===== config.mk =====
export PLATFORM = ihp-sg13g2
export DESIGN_NAME = key_input_flat
export DESIGN_NICKNAME = d
export VERILOG_FILES = /design/src/rtl/key_input_pkg.sv /design/src/rtl/key_input_if.sv /design/src/rtl/key_debounce.sv /design/src/rtl/key_input.sv /design/src/flat_wrapper.sv
export SDC_FILE = /design/constraint.sdc
export NUM_CORES = 1
export LEC_CHECK = 0
export ABC_AREA = 1
export BUFFER_PORTS_ARGS = -buffer_cell sg13g2_buf_1
export CORE_UTILIZATION = 35
export DETAILED_ROUTE_END_ITERATION = 6
export SKIP_CTS_REPAIR_TIMING = 1
export SLEW_MARGIN = 25
export SYNTH_ARGS = -nofsm -noshare
export SYNTH_HDL_FRONTEND = slang
export SYNTH_SLANG_ARGS = --single-unit

===== constraint.sdc =====
create_clock -name clk -period 1.45 [get_ports clk]
set_input_delay 0.145 -clock clk [delete_from_list [all_inputs] [get_ports clk]]
set_output_delay 0.145 -clock clk [all_outputs]
set_load 0.1 [all_outputs]

===== src/rtl/key_input_pkg.sv =====
// Shared constants and register decode for the key_input peripheral.
package key_input_pkg;

  localparam logic [31:0] ADDR_VER    = 32'h0000_0000;
  localparam logic [31:0] ADDR_STATUS = 32'h0000_0004;
  localparam logic [31:0] ADDR_EVENT  = 32'h0000_0008;
  localparam logic [31:0] ADDR_IRQEN  = 32'h0000_000C;

  localparam logic [31:0] HW_VER = 32'h0000_0001;

  // Register selected by a bus address; only exact matches decode.
  typedef enum logic [2:0] {
    REG_VER,
    REG_STATUS,
    REG_EVENT,
    REG_IRQEN,
    REG_NONE
  } reg_sel_e;

  function automatic reg_sel_e decode_addr(input logic [31:0] addr);
    reg_sel_e sel;
    case (addr)
      ADDR_VER:    sel = REG_VER;
      ADDR_STATUS: sel = REG_STATUS;
      ADDR_EVENT:  sel = REG_EVENT;
      ADDR_IRQEN:  sel = REG_IRQEN;
      default:     sel = REG_NONE;
    endcase
    return sel;
  endfunction

endpackage


===== src/rtl/key_input_if.sv =====
// CPU register bus: single-cycle write strobe and registered read port.
interface key_input_if;

  logic        wr;
  logic [31:0] waddr;
  logic [31:0] wdata;
  logic        rd;
  logic [31:0] raddr;
  logic [31:0] rdata;

  modport master (
    output wr, waddr, wdata, rd, raddr,
    input  rdata
  );

  modport slave (
    input  wr, waddr, wdata, rd, raddr,
    output rdata
  );

endinterface


===== src/rtl/key_debounce.sv =====
// One key channel: 2-FF synchronizer on the inverted pin, debounce counter,
// debounced level and a one-cycle press pulse.
module key_debounce #(
  parameter int unsigned DEBOUNCE_CYCLES = 500000
) (
  input  logic clk,
  input  logic rstn,
  input  logic key_pin,
  output logic stable,
  output logic press
);

  localparam int unsigned CW = (DEBOUNCE_CYCLES > 1) ? $clog2(DEBOUNCE_CYCLES) : 1;
  localparam logic [CW-1:0] CNT_LAST = CW'(DEBOUNCE_CYCLES - 1);

  logic          sync_1;
  logic          sync;
  logic [CW-1:0] cnt;
  logic          accept;

  // Level change is accepted on the cycle the count of disagreeing samples completes.
  always_comb begin
    accept = (sync != stable) && (cnt == CNT_LAST);
    press  = accept && sync;
  end

  // Synchronizer, counter and debounced level; all reset to released.
  always_ff @(posedge clk or negedge rstn) begin
    if (!rstn) begin
      sync_1 <= 1'b0;
      sync   <= 1'b0;
      cnt    <= '0;
      stable <= 1'b0;
    end else begin
      sync_1 <= ~key_pin;
      sync   <= sync_1;
      if (sync == stable) begin
        cnt <= '0;
      end else if (accept) begin
        stable <= sync;
        cnt    <= '0;
      end else begin
        cnt <= cnt + 1'b1;
      end
    end
  end

endmodule


===== src/rtl/key_input.sv =====
// Memory-mapped push-button peripheral: debounced STATUS, sticky W1C EVENT
// flags, IRQ_EN mask and a level interrupt.
module key_input
  import key_input_pkg::*;
#(
  parameter int unsigned N_KEYS          = 4,
  parameter int unsigned DEBOUNCE_CYCLES = 500000
) (
  input  logic              clk,
  input  logic              rstn,
  key_input_if.slave        bus,
  input  logic [N_KEYS-1:0] key_pin,
  output logic              irq
);

  // Bits above N_KEYS are held at zero; keeping the registers 32 bits wide
  // lets every write-data bit feed the masked update.
  localparam logic [31:0] KEY_MASK =
    (N_KEYS >= 32) ? 32'hFFFF_FFFF : ((32'd1 << N_KEYS) - 32'd1);

  logic [N_KEYS-1:0] status;
  logic [N_KEYS-1:0] press;
  logic [31:0]       event_q;
  logic [31:0]       irqen_q;
  logic [31:0]       w1c;
  logic [31:0]       rmux;
  reg_sel_e          wsel;
  reg_sel_e          rsel;

  for (genvar g = 0; g < N_KEYS; g++) begin : g_key
    key_debounce #(
      .DEBOUNCE_CYCLES(DEBOUNCE_CYCLES)
    ) u_debounce (
      .clk    (clk),
      .rstn   (rstn),
      .key_pin(key_pin[g]),
      .stable (status[g]),
      .press  (press[g])
    );
  end

  // Address decode and the write-1-to-clear mask for EVENT.
  always_comb begin
    wsel = decode_addr(bus.waddr);
    rsel = decode_addr(bus.raddr);
    w1c  = '0;
    if (bus.wr && (wsel == REG_EVENT)) begin
      w1c = bus.wdata & KEY_MASK;
    end
  end

  // Sticky event flags and interrupt enable; a press in the same cycle as
  // its clear keeps the bit set.
  always_ff @(posedge clk or negedge rstn) begin
    if (!rstn) begin
      event_q <= '0;
      irqen_q <= '0;
    end else begin
      event_q <= (event_q & ~w1c) | 32'(press);
      if (bus.wr && (wsel == REG_IRQEN)) begin
        irqen_q <= bus.wdata & KEY_MASK;
      end
    end
  end

  // Read mux over the pre-update register values.
  always_comb begin
    rmux = '0;
    case (rsel)
      REG_VER:    rmux = HW_VER;
      REG_STATUS: rmux = 32'(status);
      REG_EVENT:  rmux = event_q;
      REG_IRQEN:  rmux = irqen_q;
      default:    rmux = '0;
    endcase
  end

  // Registered read data, held until the next read strobe.
  always_ff @(posedge clk or negedge rstn) begin
    if (!rstn) begin
      bus.rdata <= '0;
    end else if (bus.rd) begin
      bus.rdata <= rmux;
    end
  end

  // Level interrupt from registered flags and mask.
  always_comb begin
    irq = |(event_q & irqen_q);
  end

endmodule


===== src/flat_wrapper.sv =====
// flat-port wrapper written by rule: the top's interface ports become plain ports
module key_input_flat import key_input_pkg::*;
#(
  parameter int unsigned N_KEYS          = 4,
  parameter int unsigned DEBOUNCE_CYCLES = 500000
)
  (clk, rstn, key_pin, irq, bus_wr, bus_waddr, bus_wdata, bus_rd, bus_raddr, bus_rdata);
  key_input_if bus_i ();
  input  logic clk;
  input  logic rstn;
  input  logic [N_KEYS-1:0] key_pin;
  output logic irq;
  input wire logic [$bits(bus_i.wr)-1:0] bus_wr;
  input wire logic [$bits(bus_i.waddr)-1:0] bus_waddr;
  input wire logic [$bits(bus_i.wdata)-1:0] bus_wdata;
  input wire logic [$bits(bus_i.rd)-1:0] bus_rd;
  input wire logic [$bits(bus_i.raddr)-1:0] bus_raddr;
  output wire logic [$bits(bus_i.rdata)-1:0] bus_rdata;
  assign bus_i.wr = bus_wr;
  assign bus_i.waddr = bus_waddr;
  assign bus_i.wdata = bus_wdata;
  assign bus_i.rd = bus_rd;
  assign bus_i.raddr = bus_raddr;
  assign bus_rdata = bus_i.rdata;
  key_input #(.N_KEYS(N_KEYS), .DEBOUNCE_CYCLES(DEBOUNCE_CYCLES)) u_core (.clk(clk), .rstn(rstn), .bus(bus_i), .key_pin(key_pin), .irq(irq));
endmodule

==> results of run 1 <==
layout make-up:
cell class,instances,area [µm²]
inverter,86,481
clock inverter,12,65.3
sequential,100,4910
fill,1487,13600
multi-input combinational,353,3240
timing repair buffer,164,1250
clock buffer,17,749
tie,28,203
through the flow:
step	utilization (%)	cells	TNS (ns)
2_1_floorplan	-	599	0
3_3_place_gp	39.7	696	0
3_5_place_dp	39.7	697	-0.182
4_1_cts	43.1	726	-0.306
5_1_grt	44.5	760	-2.14
6_report	44.5	760	-0.584
synthesized netlist by cell type:
library cell	count	area share [%]
nor2b_2	3	0.43
nor4_1	21	2.6
nor3_2	14	2.6
nand2_2	5	0.62
nand2_1	60	4.9
nand2b_1	8	0.82
inv_2	3	0.25
nor2_1	93	7.7
nand3_1	11	1.1
a22oi_1	1	0.12
nor2_2	4	0.49
buf_1	32	2.6
nand4_1	20	2.5
and3_1	3	0.43
a21oi_2	2	0.33
a21oi_1	2	0.21
tielo	1	0.082
nor2b_1	15	1.5
inv_1	83	5.1
or4_1	3	0.49
nor3_1	69	7.1
dfrbpq_1	100	56
o21ai_1	14	1.4
and2_1	1	0.10
xor2_1	4	0.66
layout by cell type, fill, tap and decap left out, types with 2 or more instances in the layout:
master / instances
nand4_1: 20
buf_2: 4
nand3_1: 11
buf_16: 16
buf_4: 2
nor2_2: 10
dfrbpq_1: 92
and3_1: 3
nor2b_2: 4
inv_1: 93
nand2_1: 60
buf_1: 154
nand2b_1: 8
nand2_2: 5
inv_2: 4
dfrbpq_2: 8
nor2b_1: 14
or4_1: 3
nor3_1: 66
a21oi_2: 3
nor3_2: 17
nor4_1: 21
tielo: 28
dlygate4sd3_1: 4
nor2_1: 87
o21ai_1: 14
xor2_1: 4
final timing paths:
kind / startpoint / end / slack [ns] / depth (start not counted)
min reg2reg: u_core.g_key[1].u_debounce.sync_1$_DFF_PN0_ / u_core.g_key[1].u_debounce.sync$_DFF_PN0_ / 0.19 / 0
max: u_core.g_key[1].u_debounce.cnt[2]$_DFF_PN0_ / u_core.g_key[1].u_debounce.cnt[17]$_DFF_PN0_ / -0.13 / 9
max in group asynchronous: rstn / u_core.irqen_q[3]$_DFFE_PN0P_ / 0.71 / 4
max reg2reg: u_core.g_key[1].u_debounce.cnt[2]$_DFF_PN0_ / u_core.g_key[1].u_debounce.cnt[17]$_DFF_PN0_ / -0.13 / 9
min: bus_wdata[2] / u_core.irqen_q[2]$_DFFE_PN0P_ / 0.04 / 3
min in group asynchronous: rstn / u_core.g_key[2].u_debounce.cnt[16]$_DFF_PN0_ / 0.15 / 1
cell families after synthesis:
kind of cell	count (synthesis)	synth area share [%]
simple gates	330	33.5
buf+inv	118	8.02
flops	100	55.7
compound gates	19	2.10
xor+xnor	4	0.660
other cells	1	0.0825
routing by layer:
layer | share of wire [%] | global-route usage (%)
Metal5 | 0 | 0
Metal4 | 2.0 | 0
Metal3 | 38 | 8.69
Metal2 | 60 | 15.5
where the power goes:
part	switching, mW	internal [mW]	total, mW
Sequential	0.0129	3.75	3.76
Combinational	0.259	0.0807	0.340
Clock	0.825	1.68	2.50
Total	1.10	5.51	6.60
state kept, by name, summed over array words and instances, names as in the netlist:
| register | count |
|---|---|
| u_core.g_key.u_debounce.sync | 4 |
| u_core.bus.rdata | 4 |
| u_core.g_key.u_debounce.sync_1 | 4 |
| u_core.g_key.u_debounce.stable | 4 |
| u_core.irqen_q | 4 |
| u_core.event_q | 4 |
| u_core.g_key.u_debounce.cnt | 76 |
critical path, cell delays in order, from the launching register on:
cell      delay, ns
dfrbpq_2       0.18
nand3_1        0.16
nor3_2         0.14
nand4_1        0.18
nor3_2         0.14
nand4_1        0.19
nor3_2         0.18
nand2_2        0.11
o21ai_1        0.12
nor2_2         0.06
==> impl_metrics.env, run 1 <==
export IMPL_status="finished, violations left"
export IMPL_violations="fanout limit, setup timing"
export IMPL_nets=854
export IMPL_dr_pass1_iters=4
export IMPL_root_buffer="buf_8"
export IMPL_hold_class="in2reg"
export IMPL_antenna_found_initial=0
export IMPL_vias_per_cell=5.51
export IMPL_grt_pass1_wl_um=25700
export IMPL_cp_start_kind="flop"
export IMPL_setup_violations_final=5
export IMPL_clk_pin_slew_ns=0.03
export IMPL_powerDensity_mw_per_mm2=606
export IMPL_diodes=0
export IMPL_criticalPathCategory="reg2reg"
export IMPL_syn_area_per_cell_um2=15.4
export IMPL_hold_violations=0
export IMPL_htree_num_levels=4
export IMPL_fin_ws_ns=-0.127
export IMPL_io_pins=137
export IMPL_stdcell_area_mm2=0.0109
export IMPL_critPathMaxFanout=4
export IMPL_ir_worst_vdd_mv=5.59
export IMPL_rsz0062_at_grt="true"
export IMPL_power_mw=6.60
export IMPL_grt_pass1_vias=4151
export IMPL_wl_metal3_um=6230
export IMPL_ant_nets=0
export IMPL_die_w_um=194
export IMPL_leakagePower_nw=899
export IMPL_clk_latency_ns=0.30
export IMPL_area_delta_synth_final_pct=23.9
export IMPL_grt_usage_pct=5.88
export IMPL_synth_area_mm2=0.00880
export IMPL_route_final_wire_length_um=16300
export IMPL_grt_max_degree=17
export IMPL_drv_fanout=1
export IMPL_wl_metal2_um=9750
export IMPL_layout_drive_gt1_share_pct=9.87
export IMPL_cts_buffers=17
export IMPL_required_ns=1.63
export IMPL_clock_skew_final_ns=0.00772
export IMPL_worst_pin_slew_ns=0.428
export IMPL_dr_total_vias=4185
export IMPL_numPortBuffers=80
export IMPL_taps=0
export IMPL_arrival_ns=1.76
export IMPL_dpl_cell_area_mm2=0.00973
export IMPL_fin_crit_ns=1.58
export IMPL_syn_inst=572
export IMPL_hold_ws_ns=0.0422
export IMPL_dr_wl_metal4_um=328
export IMPL_yosysWarnings=1
export IMPL_overflow=0
export IMPL_clock_path_buffers=2
export IMPL_pre_cts_ws_ns=-0.0728
export IMPL_endpoint_kind="flop"
export IMPL_routabilityCongestion=0.479
export IMPL_die_height_um=194
export IMPL_slew_headroom_pct=82.9
export IMPL_slew_viol_final=0
export IMPL_period_share_pct=109
export IMPL_cap_violations=0
export IMPL_cts_tree="built"
export IMPL_cts_num_sinks=100
export IMPL_fmax_mhz=634
export IMPL_drc=0
export IMPL_ys_seq_elements=100
export IMPL_die_area_mm2=0.0375
export IMPL_drt_iter0_markers=174
export IMPL_start_util_pct=36.0
export IMPL_ys_seq_area_share_pct=55.7
export IMPL_post_drt_wl_per_cell_um=21.5
export IMPL_dp_hpwl_um=12600
export IMPL_synthDistinctLibCells=25
export IMPL_core_area_mm2=0.0245
export IMPL_fp_row_count=41
(Power assumes the default switching activity.)
==> inputs of run 2 (changes only) <==
ABC_AREA = default   (was 1)
==> run 2 against run 1 <==
  * The run ends with fanout limit unresolved
  * Die area rose by 2.5%
  * Total power shrank 0.45%
  * Core utilization is 3.1 points lower
  * Synthesized cell count shrank 12%
  * Final area shrank 3.2%
  * Clock-buffer cell count unchanged
  * Highest routed layer unchanged
==> impl_metrics.env, run 2 <==
export IMPL_status="finished, violations left"
export IMPL_violations="fanout limit"
export IMPL_clk_latency_ns=0.30
export IMPL_overflow=0
export IMPL_rsz0062_at_grt="false"
export IMPL_cts_buffers=17
export IMPL_hold_class="in2reg"
export IMPL_syn_inst=505
export IMPL_dr_total_vias=3614
export IMPL_slew_viol_final=0
export IMPL_core_area_mm2=0.0255
export IMPL_arrival_ns=1.46
export IMPL_synthDistinctLibCells=33
export IMPL_dp_hpwl_um=12000
export IMPL_period_share_pct=89.6
export IMPL_fin_crit_ns=1.30
export IMPL_grt_pass1_vias=3817
export IMPL_yosysMostFrequentCell="dfrbpq_1"
export IMPL_fmax_mhz=770
export IMPL_dr_wl_metal4_um=118
export IMPL_die_w_um=196
export IMPL_antenna_found_initial=0
export IMPL_grt_pass1_wl_um=24100
export IMPL_layout_drive_gt1_share_pct=5.09
export IMPL_tns_ns=0
export IMPL_stdcell_area_mm2=0.0106
export IMPL_cts_tree="built"
export IMPL_ys_seq_area_share_pct=54.0
export IMPL_worst_pin_slew_ns=0.441
export IMPL_post_drt_wl_per_cell_um=24.4
export IMPL_netlist_top_cells_area="dfrbpq_1, xor2_1, nor2_1"
export IMPL_synth_area_mm2=0.00907
export IMPL_synth_top_area_cell="dfrbpq_1"
export IMPL_area_delta_synth_final_pct=16.4
export IMPL_nets=723
export IMPL_hold_violations=0
export IMPL_dpl_cell_area_mm2=0.00967
export IMPL_ir_worst_vdd_mv=8.41
export IMPL_hold_ws_ns=0.0500
export IMPL_final_cell_mix="buf_1, dfrbpq_1, nor2_1, xor2_1, nand2_1"
export IMPL_root_buffer="buf_8"
export IMPL_drv_fanout=1
export IMPL_critPathMaxFanout=5
export IMPL_criticalPathCategory="reg2reg"
export IMPL_cts_num_sinks=100
export IMPL_powerDensity_mw_per_mm2=623
export IMPL_final_cells=629
export IMPL_required_ns=1.61
export IMPL_largest_reg_flops=76
export IMPL_layout_commonest_cell="buf_1"
export IMPL_clk_pin_slew_ns=0.03
export IMPL_grt_max_degree=17
export IMPL_htree_num_levels=4
export IMPL_die_height_um=196
export IMPL_endpoint_kind="flop"
export IMPL_ant_nets=0
export IMPL_ys_seq_elements=100
export IMPL_yosysTopAreaCellShare_pct=54.0
export IMPL_yosysWarnings=1
export IMPL_syn_area_per_cell_um2=18.0
export IMPL_die_area_mm2=0.0384
export IMPL_drt_iter0_markers=135
export IMPL_fillers=1521
export IMPL_route_final_wire_length_um=15300
export IMPL_synthTopCellsByCount="dfrbpq_1, nor2_1, xor2_1"
export IMPL_cp_start_kind="flop"
export IMPL_taps=0
export IMPL_slew_headroom_pct=82.4
export IMPL_drc=0
export IMPL_clock_skew_final_ns=0.0113
export IMPL_routabilityCongestion=0.597
export IMPL_dr_pass1_iters=4
export IMPL_grt_usage_pct=5.37
export IMPL_dp_cells=596
export IMPL_multi_input_area_mm2=0.00368
export IMPL_clock_path_buffers=2
export IMPL_cap_violations=0
export IMPL_diodes=0
export IMPL_vias_per_cell=5.75
export IMPL_numPortBuffers=80
export IMPL_wl_metal3_um=6310
export IMPL_wl_metal2_um=8890
export IMPL_regArea_mm2=0.00490
export IMPL_synth_ff_type="dfrbpq_1"
export IMPL_regMostFlops="u_core.g_key.u_debounce.cnt"
export IMPL_setup_violations_final=0
export IMPL_io_pins=137
export IMPL_fp_row_count=42
export IMPL_leakagePower_nw=987
export IMPL_start_util_pct=35.6
run 2: cell types whose count changed after synthesis, moves of 7 or more:
cell,delta
and2_1,+7
inv_1,-67
mux2_1,+14
nand2_1,-25
nand3_1,+20
nor2_1,-13
nor2b_1,-9
nor3_1,-65
nor3_2,-13
xnor2_1,+32
xor2_1,+39
run 2: path summary, 6_finish.rpt:
check / start / to / slack, ns / depth (start not counted)
min in group asynchronous: rstn / u_core.g_key[0].u_debounce.cnt[10]$_DFF_PN0_ / 0.19 / 1
setup / recovery: u_core.g_key[0].u_debounce.cnt[0]$_DFF_PN0_ / u_core.g_key[0].u_debounce.cnt[9]$_DFF_PN0_ / 0.15 / 6
hold / removal: bus_wdata[1] / u_core.irqen_q[1]$_DFFE_PN0P_ / 0.05 / 2
setup reg to reg: u_core.g_key[0].u_debounce.cnt[0]$_DFF_PN0_ / u_core.g_key[0].u_debounce.cnt[9]$_DFF_PN0_ / 0.15 / 6
max in group asynchronous: rstn / u_core.g_key[2].u_debounce.cnt[12]$_DFF_PN0_ / 0.82 / 3
hold reg to reg: u_core.g_key[2].u_debounce.sync_1$_DFF_PN0_ / u_core.g_key[2].u_debounce.sync$_DFF_PN0_ / 0.19 / 0
run 2: metrics by stage:
step	total power [mW]	util [%]	worst slack (ns)
2_1_floorplan	4.03	-	0.343
3_3_place_gp	4.11	38.0	0.198
3_5_place_dp	4.11	38.0	0.163
4_1_cts	6.62	41.2	0.164
5_1_grt	6.74	41.5	0.0268
6_report	6.57	41.5	0.151
run 2: area by class of cell:
cell class	instances	share of cell area, %
Tie cell	28	1.93
Clock buffer	17	7.10
Timing Repair Buffer	113	8.22
Multi-Input combinational cell	343	34.9
Sequential cell	100	46.4
Inverter	16	0.825
Clock inverter	12	0.619
run 2: critical path, stage by stage, from the launching register on:
cell and delay, ns:
dfrbpq_1 0.23, nand4_1 0.29, nor2_2 0.20, buf_1 0.16, nand3_1 0.12, xor2_1 0.11, nor2_1 0.06
run 2: cell families after synthesis:
family          after synthesis  synth area share (%)
mux                          14                  2.80
simple gates                238                  24.0
compound gates               16                  1.78
buf+inv                      61                  5.30
other cells                   1                0.0801
flops                       100                  54.0
xor+xnor                     75                  12.0
run 2: per-layer routing:
layer,track usage (%),part of all wire [%]
Metal5,0,0
Metal4,0.0693,0.77
Metal3,7.92,41
Metal2,14.2,58
run 2: power by group:
group          total (mW)  switching, mW  internal, mW
sequential           3.77         0.0231          3.75
combinational       0.316          0.240        0.0763
clock                2.48          0.809          1.68
total                6.57           1.07          5.50
==> inputs of run 3 (changes only) <==
clock period = 1.1 ns   (was 1.45 ns; I/O delays follow)
==> run 3 against run 2 <==
  * The run ends with fanout limit, setup timing unresolved
  * Total power grew 33%
  * Non-clock buffer count rose by 60
  * Combinational power up 47%
  * Critical endpoint is now u_core.g_key[2].u_debounce.cnt[17]$_DFF_PN0_
  * Largest power group unchanged
==> impl_metrics.env, run 3 (synthesized netlist as in run 2, its figures left out) <==
export IMPL_io_pins=137
export IMPL_status="finished, violations left"
export IMPL_slowest_delay_ns=0.18
export IMPL_largest_reg_flops=76
export IMPL_hold_end="u_core.irqen_q[2]$_DFFE_PN0P_"
export IMPL_tns_ns=-0.00420
export IMPL_dr_total_vias=3816
export IMPL_die_w_um=196
export IMPL_final_cells=689
export IMPL_leakagePower_nw=956
export IMPL_cts_num_sinks=100
export IMPL_regMostFlops="u_core.g_key.u_debounce.cnt"
export IMPL_cpMaxStageDelayCell="dfrbpq_1"
export IMPL_fin_crit_ns=1.10
export IMPL_hold_class="in2reg"
export IMPL_criticalPathCategory="reg2reg"
export IMPL_vias_per_cell=5.54
export IMPL_required_ns=1.26
export IMPL_rrSetupSlack_ns=-0.004
export IMPL_drc=0
export IMPL_worstReg2RegEnd="u_core.g_key[2].u_debounce.cnt[17]$_DFF_PN0_"
export IMPL_crit_buf_inv=1
export IMPL_hp_start="bus_wdata[2]"
export IMPL_endpoint_kind="flop"
export IMPL_grt_pass1_vias=3993
export IMPL_antenna_found_initial=0
export IMPL_slew_headroom_pct=88.8
export IMPL_crit_chain="nand4_1 -> nor3_2 -> buf_8 -> nand4_1 -> xor2_1 -> nor2_1"
export IMPL_diodes=0
export IMPL_powerDensity_mw_per_mm2=779
export IMPL_fmax_mhz=906
export IMPL_regArea_mm2=0.00492
export IMPL_overflow=0
export IMPL_grt_pass1_wl_um=24800
export IMPL_cts_buffers=17
export IMPL_htree_num_levels=4
export IMPL_area_delta_synth_final_pct=23.4
export IMPL_worst_pin_slew_ns=0.280
export IMPL_fillers=1491
export IMPL_dp_cells=647
export IMPL_grt_max_degree=17
export IMPL_pre_cts_ws_ns=-0.0933
export IMPL_ir_worst_vdd_mv=13.4
export IMPL_route_final_wire_length_um=16000
export IMPL_drt_iter0_markers=184
export IMPL_clock_skew_final_ns=0.00586
export IMPL_ant_nets=0
export IMPL_setup_violations_final=1
export IMPL_period_share_pct=100
export IMPL_numPortBuffers=80
export IMPL_rsz0062_at_grt="true"
export IMPL_layout_drive_gt1_share_pct=11.0
export IMPL_cp_start_kind="flop"
export IMPL_holdPathStages=2
export IMPL_final_cell_mix="buf_1, dfrbpq_1, nor2_1, xor2_1, nand2_1"
export IMPL_multi_input_area_mm2=0.00373
export IMPL_routabilityCongestion=0.591
export IMPL_post_drt_wl_per_cell_um=23.2
export IMPL_fin_ws_ns=-0.00420
export IMPL_dr_pass1_iters=4
export IMPL_start_util_pct=35.6
export IMPL_nets=783
export IMPL_taps=0
export IMPL_die_height_um=196
export IMPL_drv_fanout=1
export IMPL_cpLargestDelayFamily="simple AND/OR/NAND/NOR gates"
export IMPL_dp_hpwl_um=12600
export IMPL_cpMostUsedCell="nand4_1"
export IMPL_hold_violations=0
export IMPL_core_area_mm2=0.0255
export IMPL_fp_row_count=42
export IMPL_root_buffer="buf_8"
export IMPL_cts_tree="built"
export IMPL_r2r_start="u_core.g_key[2].u_debounce.cnt[1]$_DFF_PN0_"
export IMPL_critPathMaxFanout=7
export IMPL_layout_commonest_cell="buf_1"
export IMPL_violations="fanout limit, setup timing"
export IMPL_dpl_cell_area_mm2=0.0101
export IMPL_clk_pin_slew_ns=0.03
export IMPL_grt_usage_pct=5.50
export IMPL_arrival_ns=1.27
export IMPL_clk_latency_ns=0.30
export IMPL_die_area_mm2=0.0384
export IMPL_cap_violations=0
export IMPL_stdcell_area_mm2=0.0112
export IMPL_slew_viol_final=0
export IMPL_reg2regPathDepth=6
export IMPL_clock_path_buffers=2
-- run 3: changes by cell type in the layout (fill, tap and decap cells not counted), moves of 3 or more --
cell / before / now
dfrbpq_2: 0 / 11
buf_8: 1 / 7
nor3_2: 1 / 4
dfrbpq_1: 100 / 89
buf_2: 2 / 20
buf_1: 106 / 143
nor3_1: 4 / 1
-- run 3: final cells by class --
| cell class | instances | share of cell area (%) |
|---|---|---|
| sequential | 100 | 44.0 |
| multi-input combinational | 343 | 33.4 |
| timing repair buffer | 173 | 12.8 |
| clock buffer | 17 | 6.70 |
| tie | 28 | 1.82 |
| inverter | 16 | 0.779 |
| clock inverter | 12 | 0.584 |
-- run 3: power breakdown --
| part | switching [mW] | internal [mW] |
|---|---|---|
| Clock | 1.07 | 2.21 |
| Combinational | 0.339 | 0.126 |
| Sequential | 0.0163 | 4.95 |
-- run 3: metal layers --
metal	wire length (µm)	vias up	global-route usage, %
Metal1	-	2081	-
Metal2	9390	1693	14.6
Metal3	6380	42	8.15
Metal4	189	0	0
Metal5	0	-	0
-- run 3: worst reg2reg max path: stages (launching register included) --
cell,delay (ns)
dfrbpq_1,0.18
nand4_1,0.17
nor3_2,0.17
buf_8,0.13
nand4_1,0.10
xor2_1,0.13
nor2_1,0.09
-- run 3: how the worst max path moves through the flow --
stage	from	to	depth (start not counted)
floorplan	u_core.g_key[2].u_debounce.cnt[0]$_DFF_PN0_	u_core.g_key[2].u_debounce.cnt[16]$_DFF_PN0_	6
global placement	bus_waddr[27]	u_core.irqen_q[3]$_DFFE_PN0P_	7
detailed placement	bus_waddr[27]	u_core.irqen_q[1]$_DFFE_PN0P_	7
CTS	u_core.g_key[1].u_debounce.cnt[2]$_DFF_PN0_	u_core.g_key[1].u_debounce.cnt[17]$_DFF_PN0_	6
global route	u_core.g_key[2].u_debounce.cnt[1]$_DFF_PN0_	u_core.g_key[2].u_debounce.cnt[17]$_DFF_PN0_	6
finish	u_core.g_key[2].u_debounce.cnt[1]$_DFF_PN0_	u_core.g_key[2].u_debounce.cnt[17]$_DFF_PN0_	6
-- run 3: through the flow --
stage          utilization, %  hold slack [ns]  total power [mW]
2_1_floorplan               -            0.161              5.31
3_3_place_gp             39.8            0.186              5.44
3_5_place_dp             39.8            0.187              5.46
4_1_cts                  43.0          -0.0871              8.75
5_1_grt                  43.9           0.0191              8.93
6_report                 43.9           0.0218              8.71
